--- src/rtl/mod2011_pkg.sv ---
// Shared constants and types for the mod-2011 residue accumulator.
// Residues are RW bits wide and always reduced below MOD.
package mod2011_pkg;

  localparam int RW        = 11;
  localparam int MOD       = 2011;
  localparam int NUM_TERMS = 50;

  typedef logic [RW-1:0] residue_t;

  typedef enum logic {
    ACCUM = 1'b0,
    DONE  = 1'b1
  } acc_state_t;

  localparam residue_t MOD_R = residue_t'(MOD);

  // Single compare-subtract; valid whenever x < 2*MOD.
  function automatic residue_t cond_sub(input logic [RW:0] x);
    logic [RW:0] m;
    m = {1'b0, MOD_R};
    return (x >= m) ? residue_t'(x - m) : residue_t'(x);
  endfunction

endpackage

--- src/rtl/mod2011_add.sv ---
// Combinational modular adder: y = (a + b) mod MOD, with a, b < MOD.
// The sum is formed one bit wider so the carry is never lost.
module mod2011_add
  import mod2011_pkg::*;
(
  input  logic [RW-1:0] a,
  input  logic [RW-1:0] b,
  output logic [RW-1:0] y
);

  logic [RW:0] s;

  assign s = {1'b0, a} + {1'b0, b};
  assign y = cond_sub(s);

endmodule

--- src/rtl/mod2011_residue_acc.sv ---
// Streaming accumulator summing NUM_TERMS LUT residues modulo 2011.
// Optional sticky range_err port under MOD2011_RANGE_CHECK_EN.
module mod2011_residue_acc
  import mod2011_pkg::*;
(
  input  logic          clk,
  input  logic          rst_n,
  input  logic          in_valid,
  output logic          in_ready,
  input  logic [RW-1:0] in_residue,
  output logic          out_valid,
  input  logic          out_ready,
  output logic [RW-1:0] out_residue,
  output logic [5:0]    term_cnt
`ifdef MOD2011_RANGE_CHECK_EN
  ,
  output logic          range_err
`endif
);

  acc_state_t state;
  acc_state_t nstate;

  residue_t acc;
  residue_t r;
  residue_t s;

  logic in_xfer;
  logic out_xfer;
  logic last;

  // Out-of-range LUT outputs are < 2*MOD, so one subtract reduces them.
  assign r = cond_sub({1'b0, in_residue});

  mod2011_add u_add (
    .a (acc),
    .b (r),
    .y (s)
  );

  assign in_xfer  = in_valid && in_ready;
  assign out_xfer = out_valid && out_ready;
  assign last     = (term_cnt == 6'(NUM_TERMS - 1));

  always_ff @(posedge clk) begin
    if (!rst_n) begin
      state <= ACCUM;
    end else begin
      state <= nstate;
    end
  end

  always_comb begin
    nstate = state;
    unique case (state)
      ACCUM: if (in_xfer && last) nstate = DONE;
      DONE:  if (out_xfer)        nstate = ACCUM;
      default: nstate = ACCUM;
    endcase
  end

  always_comb begin
    in_ready  = 1'b0;
    out_valid = 1'b0;
    unique case (state)
      ACCUM:   in_ready  = 1'b1;
      DONE:    out_valid = 1'b1;
      default: in_ready  = 1'b0;
    endcase
  end

  always_ff @(posedge clk) begin
    if (!rst_n) begin
      acc         <= '0;
      term_cnt    <= '0;
      out_residue <= '0;
    end else if (in_xfer) begin
      if (last) begin
        out_residue <= s;
        acc         <= '0;
        term_cnt    <= '0;
      end else begin
        acc      <= s;
        term_cnt <= term_cnt + 6'd1;
      end
    end
  end

`ifdef MOD2011_RANGE_CHECK_EN
  always_ff @(posedge clk) begin
    if (!rst_n || out_xfer) begin
      range_err <= 1'b0;
    end else if (in_xfer && (in_residue >= MOD_R)) begin
      range_err <= 1'b1;
    end
  end
`endif

endmodule

--- config.mk ---
export PLATFORM = ihp-sg13g2
export DESIGN_NAME = mod2011_residue_acc
export DESIGN_NICKNAME = d
export VERILOG_FILES = /design/src/rtl/mod2011_pkg.sv /design/src/rtl/mod2011_add.sv /design/src/rtl/mod2011_residue_acc.sv
export SDC_FILE = /design/constraint.sdc
export NUM_CORES = 1
export LEC_CHECK = 0
export ABC_AREA = 1
export BUFFER_PORTS_ARGS = -buffer_cell sg13g2_buf_1
export CORE_MARGIN = 25
export CORE_UTILIZATION = 49
export CTS_BUF_LIST = sg13g2_buf_2
export DETAILED_ROUTE_END_ITERATION = 8
export PLACE_DENSITY = 0.71
export SLEW_MARGIN = 20
export SYNTH_ARGS = -nofsm -noshare
export SYNTH_HDL_FRONTEND = slang
export SYNTH_HIERARCHICAL = 1
export SYNTH_SLANG_ARGS = --single-unit
--- constraint.sdc ---
create_clock -name clk -period 3 [get_ports clk]
set_input_delay 0.6 -clock clk [delete_from_list [all_inputs] [get_ports clk]]
set_output_delay 0.6 -clock clk [all_outputs]
set_load 0.005 [all_outputs]
==> results by group, run 1 <==
STA
  – Min Tclk post-route: 2.79 ns
  – Peak Freq: 358 MHz
  – Clock skew: 0.00748 ns
  – Final period utilization: 93.1%
  – Worst hold slack: 0.290 ns
  – Count of final setup violators: 0
  – Final Max Slew Viols: 0
  – Worst Max-Slew Pin Slew: 0.233 ns
  – Worst slew margin: 90.7%
  – Setup TNS: 0 ns
  – Final WS setup: 0.206 ns
  – Hold Fails Final Rpt: 0
  – Pins over their fanout limit: 0

Setup path
  – CP required: 3.10 ns
  – CP max FO: 8
  – Worst reg2reg path startpoint: acc[2]$_SDFFE_PN0P_
  – Worst setup endpoint: out_residue[1]$_SDFFE_PN0P_
  – Setup CP Type: input port to flip-flop
  – R2r worst-path depth: 21
  – Worst Path Arrival: 2.89 ns
  – Crit-path slowest cell: xor2_1
  – Most used cell, CP: nand2_2
  – Worst Setup SP: in_residue[1]
  – Reg2Reg Setup Slack: 0.96 ns
  – Reg-to-Reg End: out_residue[1]$_SDFFE_PN0P_
  – CP Capture Type: flip-flop
  – CP startpoint kind: input port
  – Crit-path max cell delay: 0.15 ns

Floorplanning
  – Core Area: 0.00715 sq mm
  – N_taps: 0
  – Die ar.: 0.0187 sq mm
  – Die Width: 137 um
  – IO Pins: 34
  – Die Y: 137 um
  – Starting Density: 51.5%
  – Row cnt: 22

GRT
  – Largest net degree at the start of global routing: 9
  – Grt total ovfl: 0
  – Initial antenna violation count: 0
  – Vias in the first global route: 2,045
  – GRT Overall Usage: 5.57%
  – First-pass GRT wire length: 11.5 mm

Drt
  – DR WL Metal3: 3.20 mm
  – DR WL Metal4: 145 um
  – Number of DRC markers in iteration 0: 69
  – DR vias: 1,978
  – Routed Antenna Nets: 0
  – Pre-antenna DRT Iters: 4
  – Vias per std cell: 5.01
  – Final Routed Wirelength: 7.09 mm
  – DR WL/cell: 18.0 um
  – DR DRC count: 0
  – Metal2 Routed Length: 3.74 mm

Synth
  – Area contributors post-synth: dfrbpq_1 39%, nand2_1 13%, nor2_1 7.1%
  – Predominant post-synthesis flop cell: dfrbpq_1
  – Synth top area share: 38.6%
  – Post-Syn Area: 0.00368 sq mm
  – Synth area leader: dfrbpq_1
  – Post-Synthesis Cells: 293
  – Seq cells post-synth: 29
  – Syn avg cell area: 12.6 sq um
  – Distinct cells, synth: 24
  – Ys Warns: 4
  – Post-synthesis sequential area ratio: 38.6%

Finish
  – Nets: 409
  – Cell Count, Final, Fillers Out: 395
  – Fillers: 414
  – Inserted Diodes: 0
  – Fraction of layout cells with a size suffix above 1: 11.4%
  – P&R area growth vs syn: 21.1%

Clocking
  – Hold-fix buffer count after cts: 0
  – CTS sink cnt: 29
  – CTS buffer count: 9
  – Clock-pin slew on the worst setup and hold paths: 0.05 ns
  – Worst skew pair latency: 0.24 ns
  – CTS tree: done
  – CTS H-tree lvls: 3
  – Clock root buffer: buf_2
  – Max Root-Sink Buffers: 2

Flow run
  – Max Cap Viol: 0

Place
  – Gpl congestion: 0.473
  – DP HPWL: 5.76 mm
  – Post-Place Worst Slack: -0.0537 ns
  – Port-buffer cells: 33
  – Placed insts: 368

Power
  – PnR Total Power: 0.998 mW
  – Peak supply drop: 2.20 mV
  – PD cells: 224 mW/mm^2
  – Pleak: 180 nW

Status
  – Status: finished clean

Hold path
  – Worst min path class: flip-flop to flip-flop
==> state kept, by name (all words and copies together), names as in the netlist <==
| register | count |
|---|---|
| acc | 11 |
| term_cnt | 6 |
| state | 1 |
| out_residue | 11 |
==> cells in the mapped netlist, drive strengths merged (4+ instances only) <==
| cell type | count |
|---|---|
| a21oi | 11 |
| buf | 4 |
| dfrbpq | 29 |
| inv | 31 |
| nand2 | 85 |
| nand2b | 4 |
| nand3 | 24 |
| nand4 | 4 |
| nor2 | 40 |
| nor2b | 11 |
| nor3 | 15 |
| o21ai | 12 |
| xnor2 | 9 |
| xor2 | 8 |
==> worst min path at each step <==
stage | start | end | slack (ns) | cells after the start
2_1_floorplan | out_residue[8]$_SDFFE_PN0P_ | out_residue[8]$_SDFFE_PN0P_ | 0.27 | 2
3_3_place_gp | out_residue[8]$_SDFFE_PN0P_ | out_residue[8]$_SDFFE_PN0P_ | 0.28 | 2
3_5_place_dp | out_residue[8]$_SDFFE_PN0P_ | out_residue[8]$_SDFFE_PN0P_ | 0.28 | 2
4_1_cts | out_residue[8]$_SDFFE_PN0P_ | out_residue[8]$_SDFFE_PN0P_ | 0.29 | 2
5_1_grt | out_residue[8]$_SDFFE_PN0P_ | out_residue[8]$_SDFFE_PN0P_ | 0.32 | 2
6_report | out_residue[9]$_SDFFE_PN0P_ | out_residue[9]$_SDFFE_PN0P_ | 0.29 | 2
==> cells in the final DEF (no fill, tap or decap), drive strengths merged, types with 12 or more instances in the layout <==
cell type and count:
tiehi 29, nor2 40, nand2 85, nand3 24, inv 34, dfrbpq 29
nor3 15, o21ai 12, buf 75
==> kinds of logic (layout without fill, tap and decap cells) <==
group | Yosys count | in the layout | synth area share [%]
flops | 29 | 29 | 38.6
xor+xnor | 17 | 17 | 6.71
simple gates | 188 | 188 | 43.1
buf+inv | 35 | 109 | 5.67
other cells | 1 | 29 | 0.197
compound gates | 23 | 23 | 5.67
==> through the flow <==
step	util (%)	instance area, sq um
2_1_floorplan	-	3880
3_3_place_gp	59.1	4220
3_5_place_dp	59.1	4220
4_1_cts	60.5	4320
5_1_grt	62.4	4460
6_report	62.4	4460
==> critical path: cells and delay by family <==
family / cells / cell delay (ns)
and+or+nand+nor: 23 / 1.57
xor gates and xnor gates: 3 / 0.42
buffers and inverters: 3 / 0.21
AOI/OAI and AO/OA: 1 / 0.13
==> report_power, final <==
group	internal (mW)	switching, mW	total (mW)
logic	0.113	0.166	0.279
registers	0.553	0.0158	0.569
clock network	0.0615	0.0888	0.150
total	0.727	0.271	0.998
==> what timing repair did <==
| item | 4_1_cts | 5_1_grt |
|---|---|---|
| gates resized for setup | 0 | 8 |
| hold endpoints to repair | 0 | 0 |
| setup buffers | 0 | 15 |
| setup endpoints to repair | 0 | 19 |
==> per-layer routing <==
layer   GRT usage [%]  up-vias  share of wire (%)
Metal1              -     1122                  -
Metal3           9.33       22                 45
Metal4              0        0                2.0
Metal5              0        -                  0
Metal2           13.4      834                 53
==> cell type report <==
type / instances / area (sq um) / area share (%)
multi-input cells: 228 / 2070 / 46.4
flip-flops and latches: 29 / 1420 / 31.9
repair buffers: 66 / 481 / 10.8
tie cells: 29 / 210 / 4.72
inverters: 31 / 178 / 3.99
clock buffers: 9 / 81.6 / 1.83
clock inverters: 3 / 16.3 / 0.366
Note: power is estimated with default switching activity, not from simulation.
==> run 2, diff against run 1 <==
RECOVER_POWER = 25   (was unset)
==> run 2 against run 1 <==
  * Power barely moved
  * Via count rose by 1.1%
  * Worst hold slack got worse by 0.00052 ns
  * Sequential power barely moved
  * Cell area fell by 0.16%
  * Clock skew barely moved
  * Core utilization fell by 0.10 points
  * Die area did not move
  * First-iteration DRC count rose by 8.7%
  * Critical path depth fell by 1
  * Critical endpoint unchanged
==> results by group, run 2 (synthesized netlist as in run 1, its figures left out) <==
Flow run
  – Max Cap Viol: 0

Setup path
  – CP Capture Type: flip-flop
  – Crit-path max cell delay: 0.15 ns
  – CP startpoint kind: input port
  – Most used cell, CP: nand2_2
  – Setup CP Type: input port to flip-flop
  – CP required: 3.10 ns
  – Worst Path Arrival: 2.89 ns
  – CP max FO: 8
  – Crit-path slowest cell: xor2_1

Drt
  – Metal2 Routed Length: 3.74 mm
  – DR WL Metal4: 160 um
  – Pre-antenna DRT Iters: 4
  – DR WL/cell: 18.0 um
  – DR DRC count: 0
  – Routed Antenna Nets: 0
  – Vias per std cell: 5.06
  – Max Used Layer: Metal4
  – Number of DRC markers in iteration 0: 75
  – Final Routed Wirelength: 7.11 mm
  – DR WL Metal3: 3.21 mm
  – DR vias: 2,000

STA
  – Count of final setup violators: 0
  – Hold Fails Final Rpt: 0
  – Final period utilization: 93.1%
  – Final WS setup: 0.206 ns
  – Worst Max-Slew Pin Slew: 0.276 ns
  – Peak Freq: 358 MHz
  – Worst slew margin: 89.0%
  – Pins over their fanout limit: 0
  – Clock skew: 0.00781 ns
  – Final Max Slew Viols: 0
  – Min Tclk post-route: 2.79 ns
  – Worst hold slack: 0.289 ns
  – Setup TNS: 0 ns

Floorplanning
  – N_taps: 0
  – Die Width: 137 um
  – Die ar.: 0.0187 sq mm
  – IO Pins: 34
  – Core Area: 0.00715 sq mm
  – Die Y: 137 um
  – Row cnt: 22
  – Starting Density: 51.5%

Power
  – PD cells: 224 mW/mm^2
  – Pleak: 180 nW
  – Peak supply drop: 2.20 mV

Clocking
  – CTS sink cnt: 29
  – CTS H-tree lvls: 3
  – Clock root buffer: buf_2
  – Hold-fix buffer count after cts: 0
  – Max Root-Sink Buffers: 2
  – Clock-pin slew on the worst setup and hold paths: 0.05 ns
  – CTS buffer count: 9
  – Worst skew pair latency: 0.24 ns
  – CTS tree: done

GRT
  – Initial antenna violation count: 0
  – Vias in the first global route: 2,045
  – First-pass GRT wire length: 11.5 mm
  – GRT Overall Usage: 5.57%
  – Grt total ovfl: 0
  – Largest net degree at the start of global routing: 9

Finish
  – Fillers: 415
  – Fraction of layout cells with a size suffix above 1: 11.1%
  – Most frequent cells in the layout: 65 x buf_1, 61 x nand2_1, 34 x nor2_1
  – Commonest non-fill, non-tap cell in the layout: buf_1
  – Inserted Diodes: 0
  – Biggest regs: acc: 11 flops, out_residue: 11 flops, term_cnt: 6 flops
  – Nets: 409
  – P&R area growth vs syn: 20.9%

Hold path
  – Worst min path class: flip-flop to flip-flop

Place
  – DP HPWL: 5.76 mm
  – Port-buffer cells: 33
  – Gpl congestion: 0.473
  – Post-Place Worst Slack: -0.0537 ns

Status
  – Status: finished clean
==> run 2: cell types whose count changed in the layout (fill, tap and decap cells not counted) <==
cell	previous run	this run
nor3_2	2	1
nor3_1	13	14
==> run 2: repair_timing <==
action / CTS / global route
setup buffers: 0 / 15
setup endpoints to repair: 0 / 19
gates resized for setup: 0 / 8
==> run 2: path summary, 6_finish.rpt <==
kind	depth (start not counted)	endpoint	slack (ns)	startpoint
max	29	out_residue[1]$_SDFFE_PN0P_	0.21	in_residue[1]
min	2	out_residue[9]$_SDFFE_PN0P_	0.29	out_residue[9]$_SDFFE_PN0P_
min reg2reg	2	out_residue[9]$_SDFFE_PN0P_	0.29	out_residue[9]$_SDFFE_PN0P_
max reg2reg	20	out_residue[1]$_SDFFE_PN0P_	0.96	acc[2]$_SDFFE_PN0P_
==> run 2: cell type report <==
| cell class | instances | area [sq um] | share of cell area [%] |
|---|---|---|---|
| sequential | 29 | 1420 | 31.9 |
| tie | 29 | 210 | 4.73 |
| timing repair buffer | 66 | 481 | 10.8 |
| clock buffer | 9 | 81.6 | 1.84 |
| multi-input combinational | 228 | 2060 | 46.3 |
| inverter | 31 | 178 | 4.00 |
| clock inverter | 3 | 16.3 | 0.367 |
==> run 2: worst max-delay path: cells and delay by family <==
family                    cells  cell delay, ns
AOI/OAI and AO/OA             1            0.13
buffers and inverters         2            0.13
and+or+nand+nor              23            1.65
xor gates and xnor gates      3            0.40
==> run 2: routing by layer <==
layer | vias to the layer above | global-route usage (%)
Metal5 | - | 0
Metal4 | 0 | 0
Metal3 | 22 | 9.33
Metal2 | 856 | 13.4
Metal1 | 1122 | -
==> run 2: power by group <==
| part | internal, mW | total [mW] | switching (mW) |
|---|---|---|---|
| sequential | 0.553 | 0.569 | 0.0158 |
| clock | 0.0615 | 0.151 | 0.0891 |
| combinational | 0.113 | 0.278 | 0.165 |
| total | 0.727 | 0.998 | 0.270 |
==> run 2: metrics by stage <==
step | cells | instance area (sq um) | power, mW | util (%)
6_report | 395 | 4450 | 0.998 | 62.3
5_1_grt | 395 | 4450 | 1.06 | 62.3
4_1_cts | 380 | 4320 | 0.978 | 60.5
3_5_place_dp | 368 | 4220 | 0.828 | 59.1
3_3_place_gp | 368 | 4220 | 0.825 | 59.1
2_1_floorplan | 321 | 3880 | 0.763 | -
==> run 3, diff against run 2 <==
CORE_MARGIN = 24   (was 25)
SYNTH_HIERARCHICAL = unset   (was 1)
==> run 3 against run 2 <==
  * Sequential power decreased by 0.9%
  * Combinational power decreased by 19%
  * Register-to-register slack got worse by 0.04 ns
  * Cell area decreased by 4.3%
  * Cell count decreased by 4.1%
  * Clock power decreased by 3%
  * Power decreased by 6.3%
  * Clock skew decreased by 0.0022 ns
  * Highest routed layer unchanged
==> results by group, run 3 <==
Power
  – Clk pwr share: 15.8%
  – Sw frac: 25.1%
  – Gate power share: 24.0%
  – Pleak: 188 nW
  – Pint: 0.700 mW
  – Peak supply drop: 4.82 mV
  – PD cells: 220 mW/mm^2
  – Flop pwr share: 60.3%
  – PnR Total Power: 0.935 mW
  – P_sw: 0.235 mW

Synth
  – Most frequent cell after synthesis: nand2_1
  – Post-Synthesis Cells: 295
  – Post-synthesis sequential area ratio: 39.0%
  – Distinct cells, synth: 20
  – Synth top area share: 39.0%
  – Post-Syn Area: 0.00365 sq mm
  – Predominant post-synthesis flop cell: dfrbpq_1
  – Seq cells post-synth: 29
  – Area contributors post-synth: dfrbpq_1 39%, nand2_1 16%, nand3_1 7.2%
  – Post-synth top cells: 80 x nand2_1, 34 x inv_1, 29 x dfrbpq_1, 29 x nand3_1, 20 x nor2_1
  – Syn avg cell area: 12.4 sq um
  – Synth area leader: dfrbpq_1
  – Ys Warns: 1

STA
  – Pins over their fanout limit: 0
  – Worst Max-Slew Pin Slew: 0.183 ns
  – Final Max Slew Viols: 0
  – Clock skew: 0.00565 ns
  – Final period utilization: 93.2%
  – Worst hold slack: 0.303 ns
  – Count of final setup violators: 0
  – Final WS setup: 0.205 ns
  – Worst slew margin: 92.7%
  – Peak Freq: 358 MHz
  – Min Tclk post-route: 2.80 ns
  – Hold Fails Final Rpt: 0

Place
  – Placed insts: 361
  – Post-Place Worst Slack: 0.0218 ns
  – DP HPWL: 5.24 mm
  – Placed cell areas: 0.00411 sq mm
  – Port-buffer cells: 33
  – Gpl congestion: 0.508

Finish
  – Nets: 393
  – Footprint of the multi-input gates: 0.00197 sq mm
  – Design area: 0.00426 sq mm
  – Biggest regs: acc: 11 flops, out_residue: 11 flops, term_cnt: 6 flops
  – Cell Count, Final, Fillers Out: 379
  – Commonest non-fill, non-tap cell in the layout: nand2_1
  – Fillers: 440
  – Seq. cell area: 0.00142 sq mm
  – Inserted Diodes: 0
  – Fraction of layout cells with a size suffix above 1: 7.65%
  – Most frequent cells in the layout: 80 x nand2_1, 50 x buf_1, 37 x inv_1
  – P&R area growth vs syn: 16.8%

Setup path
  – CP startpoint kind: input port
  – CP required: 3.10 ns
  – Setup CP Type: input port to flip-flop
  – CP max FO: 8
  – Worst Path Arrival: 2.90 ns
  – CP Capture Type: flip-flop

Clocking
  – Clock root buffer: buf_2
  – Worst skew pair latency: 0.23 ns
  – CTS tree: done
  – CTS buffer count: 9
  – CTS H-tree lvls: 3
  – CTS sink cnt: 29
  – Clock-pin slew on the worst setup and hold paths: 0.05 ns
  – Hold-fix buffer count after cts: 0
  – Max Root-Sink Buffers: 2

Drt
  – Routed Antenna Nets: 0
  – DR WL/cell: 16.8 um
  – Final Routed Wirelength: 6.36 mm
  – Number of DRC markers in iteration 0: 58
  – DR DRC count: 0
  – Pre-antenna DRT Iters: 4
  – DR vias: 1,915
  – Vias per std cell: 5.05

Hold path
  – Worst min path class: flip-flop to flip-flop

GRT
  – Largest net degree at the start of global routing: 9
  – Initial antenna violation count: 0
  – GRT Overall Usage: 4.90%
  – Vias in the first global route: 1,894
  – First-pass GRT wire length: 9.95 mm
  – Grt total ovfl: 0

Floorplanning
  – Die Width: 134 um
  – IO Pins: 34
  – Die ar.: 0.0180 sq mm
  – Starting Density: 51.0%
  – N_taps: 0
  – Core Area: 0.00715 sq mm
  – Die Y: 134 um
  – Row cnt: 22

Flow run
  – Max Cap Viol: 0

Status
  – Status: finished clean
run 3: cell types whose count changed in the layout (fill, tap and decap cells not counted), moves of 4 or more:
| cell | change |
|---|---|
| buf_1 | -15 |
| inv_1 | +6 |
| nor2_1 | -14 |
| nand3_1 | +5 |
| nand2_1 | +19 |
| nor3_1 | -8 |
| nand2b_1 | +4 |
| nand2_2 | -10 |
| xnor2_1 | -4 |
| a21oi_1 | +8 |
run 3: routing by layer:
layer / part of all wire (%) / global-route usage (%) / wire, um
Metal2: 51 / 11.7 / 3270
Metal3: 47 / 8.23 / 2960
Metal4: 2.0 / 0 / 127
Metal5: 0 / 0 / 0
run 3: layout make-up:
type,count,share of cell area [%]
Clock buffer,9,1.92
Clock inverter,3,0.384
Inverter,35,4.52
Multi-Input combinational cell,224,46.3
Sequential cell,29,33.4
Tie cell,29,4.94
Timing Repair Buffer,50,8.53
run 3: cells by family after synthesis:
| family | share of synthesized area, % |
|---|---|
| AOI/OAI and AO/OA | 8.21 |
| xor gates and xnor gates | 5.57 |
| buffers and inverters | 6.92 |
| DFF | 39.0 |
| other | 0.199 |
| and+or+nand+nor | 40.1 |
run 3: worst paths after layout:
path | depth (start not counted) | slack (ns) | to | from
setup / recovery | 26 | 0.20 | acc[2]$_SDFFE_PN0P_ | in_residue[6]
hold / removal | 2 | 0.30 | out_residue[8]$_SDFFE_PN0P_ | out_residue[8]$_SDFFE_PN0P_
setup reg to reg | 21 | 0.92 | acc[2]$_SDFFE_PN0P_ | acc[2]$_SDFFE_PN0P_
hold reg to reg | 2 | 0.30 | out_residue[8]$_SDFFE_PN0P_ | out_residue[8]$_SDFFE_PN0P_
run 3: metrics by stage:
stage	TNS [ns]	util, %
after floorplan	0	-
after global placement	0	57.5
after detailed placement	0	57.5
after CTS	0	58.9
after global routing	-0.0191	59.6
final	0	59.6
run 3: power by group through the flow:
stage / Clock, mW / Sequential (mW) / Combinational, mW
4_1_cts: 0.153 / 0.564 / 0.216
3_5_place_dp: 0 / 0.572 / 0.214
2_1_floorplan: 0 / 0.568 / 0.180
5_1_grt: 0.168 / 0.565 / 0.253
6_report: 0.147 / 0.564 / 0.224
3_3_place_gp: 0 / 0.572 / 0.210
run 3: worst max-delay path, stage by stage:
cell and delay [ns]:
buf_1 0.06, nand3_1 0.10, nor2_2 0.16, buf_1 0.11
nand3_1 0.08, nand2b_1 0.06, nand3_1 0.11, nand2_2 0.05
nand3_1 0.11, nand2_2 0.07, nand2_2 0.06, nand2_2 0.05
nand3_1 0.09, nand2_1 0.07, xor2_1 0.15, nand2_1 0.09
nor2_2 0.08, nand2_2 0.08, nor2_2 0.08, nand2_1 0.09
nand2_2 0.09, buf_1 0.13, nand2_1 0.07, xor2_1 0.10
nand2_1 0.07, a21oi_1 0.07
run 3: repair_timing:
| item | in CTS | in global routing |
|---|---|---|
| resized for setup | 0 | 2 |
| setup endpoints to repair | 0 | 2 |
| setup buffers | 0 | 6 |
